$ cat config.mk
export PLATFORM = ihp-sg13g2
export DESIGN_NAME = inter_core_fifo
export DESIGN_NICKNAME = d
export VERILOG_FILES = /design/src/rtl/inter_core_fifo.sv
export SDC_FILE = /design/constraint.sdc
export NUM_CORES = 1
export LEC_CHECK = 0
export ABC_CLOCK_PERIOD_IN_PS = 1800
export CAP_MARGIN = 20
export CORE_MARGIN = 25
export CORE_UTILIZATION = 49
export CTS_CLUSTER_DIAMETER = 40
export DETAILED_ROUTE_END_ITERATION = 10
export DONT_BUFFER_PORTS = 1
export GPL_TIMING_DRIVEN = 0
export PLACE_DENSITY = 0.71
export SLEW_MARGIN = 20
export SYNTH_ARGS = -nofsm -noshare
export SYNTH_HDL_FRONTEND = slang
export SYNTH_SLANG_ARGS = --single-unit
export TNS_END_PERCENT = 20
$ cat constraint.sdc
create_clock -name clk_i -period 1.8 [get_ports clk_i]
set_clock_uncertainty 0.05 [all_clocks]
set_input_delay 0.36 -clock clk_i [delete_from_list [all_inputs] [get_ports clk_i]]
set_output_delay 0.36 -clock clk_i [all_outputs]
set_load 0.02 [all_outputs]
$ cat src/rtl/inter_core_fifo.sv
// Mailbox FIFO between adjacent core regions: the upstream core pushes words and the downstream core pops them.
// Both ports use a request/grant handshake with a registered one-cycle response.
module inter_core_fifo #(
    parameter int DEPTH      = 32,
    parameter int DATA_WIDTH = 32,
    parameter int ID_WIDTH   = 5,
    parameter int CNT_WIDTH  = $clog2(DEPTH + 1)
) (
    input  logic                  clk_i,
    input  logic                  rst_i,
    input  logic                  push_req_i,
    input  logic                  push_wen_i,
    input  logic [DATA_WIDTH-1:0] push_wdata_i,
    input  logic [ID_WIDTH-1:0]   push_id_i,
    output logic                  push_gnt_o,
    output logic                  push_r_valid_o,
    output logic                  push_r_opc_o,
    output logic [ID_WIDTH-1:0]   push_r_id_o,
    input  logic                  pop_req_i,
    input  logic [3:0]            pop_add_i,
    input  logic                  pop_wen_i,
    input  logic [ID_WIDTH-1:0]   pop_id_i,
    output logic                  pop_gnt_o,
    output logic                  pop_r_valid_o,
    output logic                  pop_r_opc_o,
    output logic [ID_WIDTH-1:0]   pop_r_id_o,
    output logic [DATA_WIDTH-1:0] pop_r_rdata_o,
    output logic                  nonempty_o
);

    localparam int PTR_WIDTH = $clog2(DEPTH);
    localparam logic [CNT_WIDTH-1:0] FULL_CNT = CNT_WIDTH'(DEPTH);

    logic [DATA_WIDTH-1:0] mem [DEPTH];
    logic [PTR_WIDTH-1:0]  wr_ptr;
    logic [PTR_WIDTH-1:0]  rd_ptr;
    logic [CNT_WIDTH-1:0]  count;
    logic [CNT_WIDTH-1:0]  count_next;

    logic                  is_data;
    logic                  is_status;
    logic                  push_write;
    logic                  pop_data;
    logic                  pop_cond;
    logic [DATA_WIDTH-1:0] status_word;
    logic [DATA_WIDTH-1:0] pop_rdata_next;
    logic                  pop_opc_next;

    assign is_data   = (pop_add_i == 4'h0);
    assign is_status = (pop_add_i == 4'h4);

    // Grants look only at the pre-update count, so a full FIFO never accepts
    // a push in the same cycle as a pop and a word cannot fall through.
    assign push_gnt_o = push_req_i & (push_wen_i | (count != FULL_CNT));
    assign pop_cond   = ~pop_wen_i | ~is_data | (count != '0);
    assign pop_gnt_o  = pop_req_i & pop_cond;

    assign push_write = push_gnt_o & ~push_wen_i;
    assign pop_data   = pop_gnt_o & pop_wen_i & is_data;

    always_comb begin
        // NOTE: every combinational output gets a default first so no latch is inferred.
        status_word                   = '0;
        status_word[0]                = (count == '0);
        status_word[1]                = (count == FULL_CNT);
        status_word[16 +: CNT_WIDTH]  = count;

        pop_rdata_next = '0;
        pop_opc_next   = 1'b0;
        if (!pop_wen_i) begin
            pop_opc_next = 1'b1;
        end else if (is_data) begin
            pop_rdata_next = mem[rd_ptr];
        end else if (is_status) begin
            pop_rdata_next = status_word;
        end else begin
            pop_opc_next = 1'b1;
        end

        count_next = count;
        case ({push_write, pop_data})
            2'b10:   count_next = count + 1'b1;
            2'b01:   count_next = count - 1'b1;
            default: count_next = count;
        endcase
    end

    // NOTE: the storage array has no reset; count and pointers alone define validity.
    always_ff @(posedge clk_i) begin
        if (push_write) begin
            mem[wr_ptr] <= push_wdata_i;
        end
    end

    // NOTE: all state below uses non-blocking assignments so every register sees pre-edge values.
    always_ff @(posedge clk_i) begin
        if (rst_i) begin
            wr_ptr         <= '0;
            rd_ptr         <= '0;
            count          <= '0;
            nonempty_o     <= 1'b0;
            push_r_valid_o <= 1'b0;
            push_r_opc_o   <= 1'b0;
            push_r_id_o    <= '0;
            pop_r_valid_o  <= 1'b0;
            pop_r_opc_o    <= 1'b0;
            pop_r_id_o     <= '0;
            pop_r_rdata_o  <= '0;
        end else begin
            count          <= count_next;
            nonempty_o     <= (count_next != '0);
            push_r_valid_o <= push_gnt_o;
            pop_r_valid_o  <= pop_gnt_o;
            if (push_write) begin
                wr_ptr <= wr_ptr + 1'b1;
            end
            if (pop_data) begin
                rd_ptr <= rd_ptr + 1'b1;
            end
            if (push_gnt_o) begin
                push_r_opc_o <= push_wen_i;
                push_r_id_o  <= push_id_i;
            end
            if (pop_gnt_o) begin
                pop_r_opc_o   <= pop_opc_next;
                pop_r_id_o    <= pop_id_i;
                pop_r_rdata_o <= pop_rdata_next;
            end
        end
    end

endmodule

==> results of run 1 <==
-- cell families (layout without fill, tap and decap cells) --
logic type | count (synthesis) | count (layout) | share of synthesized area [%]
other | 1 | 1092 | 0.00780
and+or+nand+nor | 312 | 312 | 2.97
AOI/OAI and AO/OA | 174 | 174 | 1.94
xor gates and xnor gates | 14 | 14 | 0.218
muxes | 1301 | 1301 | 31.1
buffers and inverters | 419 | 1232 | 6.32
DFF | 1092 | 1092 | 57.5
-- metal layers --
layer / GRT usage, % / routed length (um) / vias up
Metal1: - / - / 15910
Metal2: 31.7 / 122000 / 16554
Metal3: 23.6 / 122000 / 1477
Metal4: 1.60 / 17700 / 106
Metal5: 0.400 / 2240 / -
-- sequential cells by signal (all words and copies together), names as in the netlist, named ones only --
register and count:
pop_r_valid_o 1, push_r_id_o 5, pop_r_id_o 5, wr_ptr 5, push_r_valid_o 1, nonempty_o 1
count 6, mem 1024, pop_r_rdata_o 32, push_r_opc_o 1, pop_r_opc_o 1, rd_ptr 5
-- final cells by class --
cell class,instances,share of cell area [%]
clock buffer,320,11.3
timing repair inverter,1,0.0148
timing repair buffer,381,4.76
tie,1092,6.45
inverter,14,0.0975
sequential,1092,43.6
buffer,397,5.60
clock inverter,119,0.682
multi-input combinational,1801,27.5
-- path summary, 6_finish.rpt --
check	endpoint	slack (ns)	from
hold / removal	mem[2][17]$_DFFE_PP_	0.09	push_wdata_i[17]
setup reg to reg	pop_r_rdata_o[21]$_SDFFE_PP0P_	-0.03	flip-flop
setup / recovery	pop_r_rdata_o[21]$_SDFFE_PP0P_	-0.03	flip-flop
hold reg to reg	mem[12][14]$_DFFE_PP_	0.26	mem[12][14]$_DFFE_PP_
-- power by group through the flow --
stage | sequential (uW) | combinational (uW) | clock (uW)
after floorplan | 34200 | 1340 | 0
after global placement | 34200 | 1620 | 0
after detailed placement | 34300 | 1730 | 0
after CTS | 34000 | 1800 | 34800
after global routing | 34100 | 2050 | 35900
final | 34000 | 1900 | 35000
-- metrics by stage --
| step | cells | power [uW] | util, % | hold WS [ns] | setup TNS [ns] |
|---|---|---|---|---|---|
| 2_1_floorplan | 4404 | 35500 | - | 0.248 | 0 |
| 3_3_place_gp | 4404 | 35900 | 53.9 | 0.258 | -18.41 |
| 3_5_place_dp | 4690 | 36000 | 55.0 | 0.260 | -308.50 |
| 4_1_cts | 5176 | 70600 | 65.0 | 0.00191 | -0.232 |
| 5_1_grt | 5217 | 72000 | 65.5 | 0.00217 | -1.62 |
| 6_report | 5217 | 70900 | 65.5 | 0.0861 | -0.0440 |
-- cell usage after synthesis, drive strengths merged, types with 8 or more instances --
library cell / n / area (um^2)
and4: 10 / 149
nor2b: 30 / 272
mux2: 1034 / 18800
o21ai: 55 / 499
xnor2: 8 / 116
buf: 405 / 5800
mux4: 267 / 10200
nor4: 11 / 131
a21o: 11 / 140
inv: 14 / 83.5
nor3: 16 / 167
dfrbpq: 1092 / 53500
a22oi: 65 / 705
nand3: 32 / 290
a21oi: 30 / 272
nand2b: 29 / 263
and3: 11 / 140
a221oi: 13 / 189
and2: 15 / 138
nand2: 95 / 708
nor2: 49 / 367
-- timing repair --
action / CTS / global route
pin swaps: 17 / 23
hold endpoints to repair: 19 / 0
setup buffers: 34 / 45
gates resized for setup: 578 / 89
gates cloned: 0 / 1
setup endpoints to repair: 828 / 753
hold buffers: 16 / 0
==> summary.txt, run 1 <==
Run status
  – Outcome: complete, but fails checks
  – Failing checks: max-fanout violations, negative setup slack

Route
  – Iteration-0 DRC Markers: 2706
  – Via/cell ratio: 6.53
  – Post-DRT Antenna Nets: 0
  – Final WL: 264000 um
  – Residual DRC: 0
  – DRT Pass-1 Iters: 7
  – Detailed-route via count: ~34000
  – Routed len/inst: 50.6 um

Floorplanning
  – Initial Util: 49.6%
  – FP Rows: 114
  – Core area: 188000 um^2
  – Io pins: 101
  – Die Ht: 486 um
  – DIE WIDTH: 486 um
  – Die ar.: 236000 um^2
  – Well Taps: 0

STA
  – Final Critical Period: 1.83 ns
  – Max-fanout violation count: 1
  – Worst slew margin: around four fifths
  – Final Hold Viols: 0
  – RSZ-0062 raised after global routing: true
  – Final setup fails: 4
  – Fin crit share: 102%
  – Worst slew pin tran: around 0.54 ns
  – FMAX: 545 MHz
  – Post-route worst setup slack: -0.0347 ns
  – Slew Limit Fails: 0

Critical path
  – Slowest cell on the critical path: dfrbpq_2
  – Worst path depth: 11
  – Worst path top cell family by delay: buffers and inverters
  – Crit Path Max Fanout: 8
  – Crit-path most repeated cell: o21ai_1
  – Max incr delay on CP: 0.23 ns
  – WP data arrival: 2.08 ns
  – Worst path cell trace: buf_16, buf_2, buf_4, buf_8, buf_4, buf_8, nand2b_1, o21ai_1, a221oi_1, o21ai_1, o21ai_1
  – CP required: a little over 2 ns
  – Crit. End Element: flip-flop
  – Worst Path Class, Setup: flip-flop to flip-flop
  – WP buf/inv: 6
  – Reg2reg path depth: 11
  – Startpoint types: flip-flop

Clock tree
  – Clock Pin Slew Worst Setup and Hold Paths: 0.02 ns
  – CTS Buf Count: 265
  – Max clock buf depth: 4
  – CTS H-tree lvls: 5
  – Clock sinks: between 1000 and 1500
  – Root Buffer: buf_16
  – Worst skew pair latency: 0.43 ns
  – CTS tree: done

Hold path
  – Worst hold path type: primary input to flip-flop
  – Hold-critical path depth: 2

Power and ir drop
  – Power per cell area: around 580 nW/um^2
  – Leak: around 5.3 uW
  – Combinational power share: 2.7%
  – Cell-internal power: approximately 60000 uW
  – Sequential power share: 48.0%
  – VDD IR max: 0.0110 V
  – Clk pwr share: approximately half
  – Switch share: 15.9%
  – Net Sw Power: 11300 uW

Synthesis
  – Total of warnings raised by yosys: 1
  – Synthesized cell area: approximately 93000 um^2
  – Syn_area_per_cell: ~28 um^2
  – Seq/Total Area, Yosys: 57.5%
  – Post-synthesis cell type count: 39
  – Main synth FF type: dfrbpq_1
  – Mapped Cells: 3313
  – Yosys reg bits: 1092

GRT
  – First-pass GRT wire length: 352000 um
  – Vias in the first global route: 34432
  – GR Overflow Total: 0
  – Initial antenna violation count: 2
  – Largest net degree at the start of global routing: 17
  – GRT Total Usage: ~14%

Cells and area
  – Share of layout cells above drive strength 1: 17.4%
  – Fin nets: 5097
  – Commonest cells after routing, fill and taps aside: tiehi (1092), dfrbpq_1 (1084), mux2_1 (1032)
  – Synth-to-Final Area Change: 31.9%
  – # diodes: 0
  – Final instance area: between 100000 and 150000 um^2
  – Fillers: between 7000 and 8000
  – Commonest non-fill, non-tap cell in the layout: tiehi
  – Seq. cell area: 53500 um^2
  – Multi-input gate area: 33800 um^2

Place
  – Placed Instance Area: 103000 um^2
  – # port buffers: 0
  – Routability-driven placement congestion ratio: slightly below 0.5
  – Hpwl dp: 195000 um
  – Placement Setup Slack: -1.82 ns

Run
  – Max-cap violations: 0
No activity file was read; power rests on OpenSTA's default activity.
==> run 2: changes to the inputs <==
Settings changed: ABC_CLOCK_PERIOD_IN_PS 1800 to 1850, SKIP_CTS_REPAIR_TIMING from default to 1.
Clock period 1.8 ns to 1.85 ns, I/O delays scaled along.
==> run 2 against run 1 <==
Against the previous run:
- the run still ends with max-fanout violations, negative setup slack unresolved
- flip-flop and latch count unchanged
- critical path depth down 1
- utilization down 0.28 points
- register-to-register slack is essentially flat
- first-iteration DRC count is 2.0% higher
- sequential share of layout area is 0.18 points higher
- routed wire length is 0.59% lower
- via count decreased by 0.43%
- cell count decreased by 0.52%
- global-route usage shrank 0.25 points
- die area did not move
==> summary.txt, run 2 (synthesis results as in run 1) <==
Critical path
  – Worst Path Class, Setup: flip-flop to flip-flop
  – Reg2reg setup slack: -0.04 ns (about the same)
  – Worst path cell trace: buf_16, buf_4, buf_8, buf_2, buf_4, nand2b_1, o21ai_1, a221oi_1, o21ai_1, o21ai_1
  – Max incr delay on CP: 0.24 ns (about the same)
  – Slowest cell on the critical path: o21ai_1
  – Crit Path Max Fanout: 8 (unchanged)
  – Reg2reg path depth: 10 (-1)
  – Crit-path most repeated cell: o21ai_1
  – Startpoint types: flip-flop
  – Crit. End Element: flip-flop
  – WP data arrival: 2.13 ns (+0.05 ns)
  – FF-to-FF End: pop_r_rdata_o[21]$_SDFFE_PP0P_
  – CP required: 2.09 ns (+0.05 ns)

Run
  – Max-cap violations: 0 (unchanged)

Place
  – Hpwl dp: 195000 um (unchanged)
  – Placement Setup Slack: -1.77 ns (+0.0500 ns)
  – Routability-driven placement congestion ratio: 0.491 (unchanged)
  – # port buffers: 0 (unchanged)

STA
  – Final Hold Viols: 0 (unchanged)
  – Final setup fails: 1 (-3)
  – Post-route worst setup slack: -0.0421 ns (-0.00744 ns)
  – Worst slew margin: 78.8% (+0.32 points)
  – Max-fanout violation count: 1 (unchanged)
  – Worst slew pin tran: 0.532 ns (-0.00814 ns)
  – Final Critical Period: 1.89 ns (+0.0574 ns)
  – Slew Limit Fails: 0 (unchanged)
  – Fin crit share: 102% (+0.35 points)
  – FMAX: 529 MHz (-3.0%)
  – WHS: 0.0968 ns (+0.0107 ns)
  – RSZ-0062 raised after global routing: true

Cells and area
  – Multi-input gate area: 33900 um^2 (about the same)
  – Largest register FFs: 1024 (unchanged)
  – Top Registers: mem: 1024 flops, pop_r_rdata_o: 32 flops, count: 6 flops
  – # diodes: 0 (unchanged)
  – Commonest cells after routing, fill and taps aside: tiehi (1092), dfrbpq_1 (1087), mux2_1 (1032)
  – Util after Layout: 65.2% (-0.28 points)
  – Seq. cell area: 53500 um^2 (about the same)
  – Synth-to-Final Area Change: 31.4%
  – Fin nets: 5070 (-0.53%)
  – Commonest non-fill, non-tap cell in the layout: tiehi
  – Fillers: 7864 (+0.90%)
  – Reg with most FFs: mem
  – Share of layout cells above drive strength 1: 17.3% (-0.14 points)

Route
  – Post-DRT Antenna Nets: 0 (unchanged)
  – Via/cell ratio: 6.53 (about the same)
  – DRT Pass-1 Iters: 5 (-2)
  – Iteration-0 DRC Markers: 2760 (+2.0%)
  – Detailed-route via count: 33901 (-0.43%)
  – Residual DRC: 0 (unchanged)
  – Final WL: 263000 um (-0.59%)
  – Routed len/inst: 50.6 um (about the same)

Power and ir drop
  – Leak: 5.27 uW (+0.33%)
  – VDD IR max: 0.0123 V (+11%)
  – Power per cell area: 564 nW/um^2 (-2.3%)
  – Total chip power: 69000 uW (-2.7%)

Floorplanning
  – Io pins: 101 (unchanged)
  – Die Ht: 486 um (unchanged)
  – Initial Util: 49.6% (unchanged)
  – DIE WIDTH: 486 um (unchanged)
  – Die ar.: 236000 um^2 (unchanged)
  – Well Taps: 0 (unchanged)
  – Core area: 188000 um^2 (unchanged)
  – FP Rows: 114 (unchanged)

Hold path
  – WHS Endpoint: mem[2][17]$_DFFE_PP_
  – Worst hold path type: primary input to flip-flop
  – Hold-critical path depth: 2 (unchanged)
  – Min-delay src: push_wdata_i[17]

Run status
  – Failing checks: max-fanout violations, negative setup slack
  – Outcome: complete, but fails checks

GRT
  – Largest net degree at the start of global routing: 17 (unchanged)
  – Metal3 usage: 23.5% (-0.080 points)
  – Global routing's busiest layer: Metal2
  – Vias in the first global route: 33942 (-1.4%)
  – GR Overflow Total: 0 (unchanged)
  – First-pass GRT wire length: 345000 um (-1.8%)
  – Grt Metal2 use: 31.3% (-0.38 points)
  – GRT Total Usage: 13.9% (-0.25 points)
  – Metal4 Usage GRT: 1.02% (-0.58 points)
  – Initial antenna violation count: 3 (+1)

Clock tree
  – CTS H-tree lvls: 5 (unchanged)
  – Clock Pin Slew Worst Setup and Hold Paths: 0.02 ns (about the same)
  – Clock sinks: 1092 (unchanged)
  – Root Buffer: buf_16
  – CTS Buf Count: 265 (unchanged)
  – Worst skew pair latency: 0.43 ns (about the same)
  – CTS tree: done
  – Max clock buf depth: 4 (unchanged)
==> run 2: layer usage <==
metal	part of all wire (%)	vias up	wire length [um]
Metal1	-	15836	-
Metal2	47	16511	124000
Metal3	46	1440	121000
Metal4	5.9	114	15600
Metal5	0.88	-	2300
==> run 2: worst max-delay path by stage <==
stage,start,to,slack [ns],depth (start not counted)
final,flip-flop,pop_r_rdata_o[21]$_SDFFE_PP0P_,-0.04,10
after detailed placement,flip-flop,pop_r_rdata_o[11]$_SDFFE_PP0P_,-1.77,12
after floorplan,push_req_i,mem[27][12]$_DFFE_PP_,0.24,10
after global routing,count[2]$_SDFF_PP0_,pop_gnt_o,-0.11,8
after global placement,flip-flop,pop_r_rdata_o[21]$_SDFFE_PP0P_,-0.87,7
after CTS,flip-flop,pop_r_rdata_o[11]$_SDFFE_PP0P_,-1.81,12
==> run 2: cell type report <==
type / count / share of cell area [%]
sequential: 1092 / 43.7
multi-input combinational: 1801 / 27.7
clock buffer: 320 / 11.3
tie: 1092 / 6.48
buffer: 401 / 5.64
timing repair buffer: 351 / 4.35
clock inverter: 119 / 0.685
inverter: 14 / 0.0786
==> run 2: power breakdown <==
part           switching (uW)  total [uW]  internal, uW
clock                    9800       34100         24300
combinational             964        1830           864
sequential                251       33100         32900
==> run 2: worst max-delay path: cells and delay by family, from the launching register on <==
family | cells | cell delay, ns
and+or+nand+nor | 1 | 0.11
buffers and inverters | 5 | 0.77
AOI/OAI and AO/OA | 4 | 0.58
DFF | 1 | 0.23
==> run 2: per-stage QoR <==
stage / cells / instance area, um^2 / TNS (ns)
2_1_floorplan: 4404 / 101000 / 0
4_1_cts: 5129 / 118000 / -285.22
5_1_grt: 5190 / 122000 / -1.18
3_5_place_dp: 4690 / 103000 / -268.07
3_3_place_gp: 4404 / 101000 / -15.55
6_report: 5190 / 122000 / -0.0421
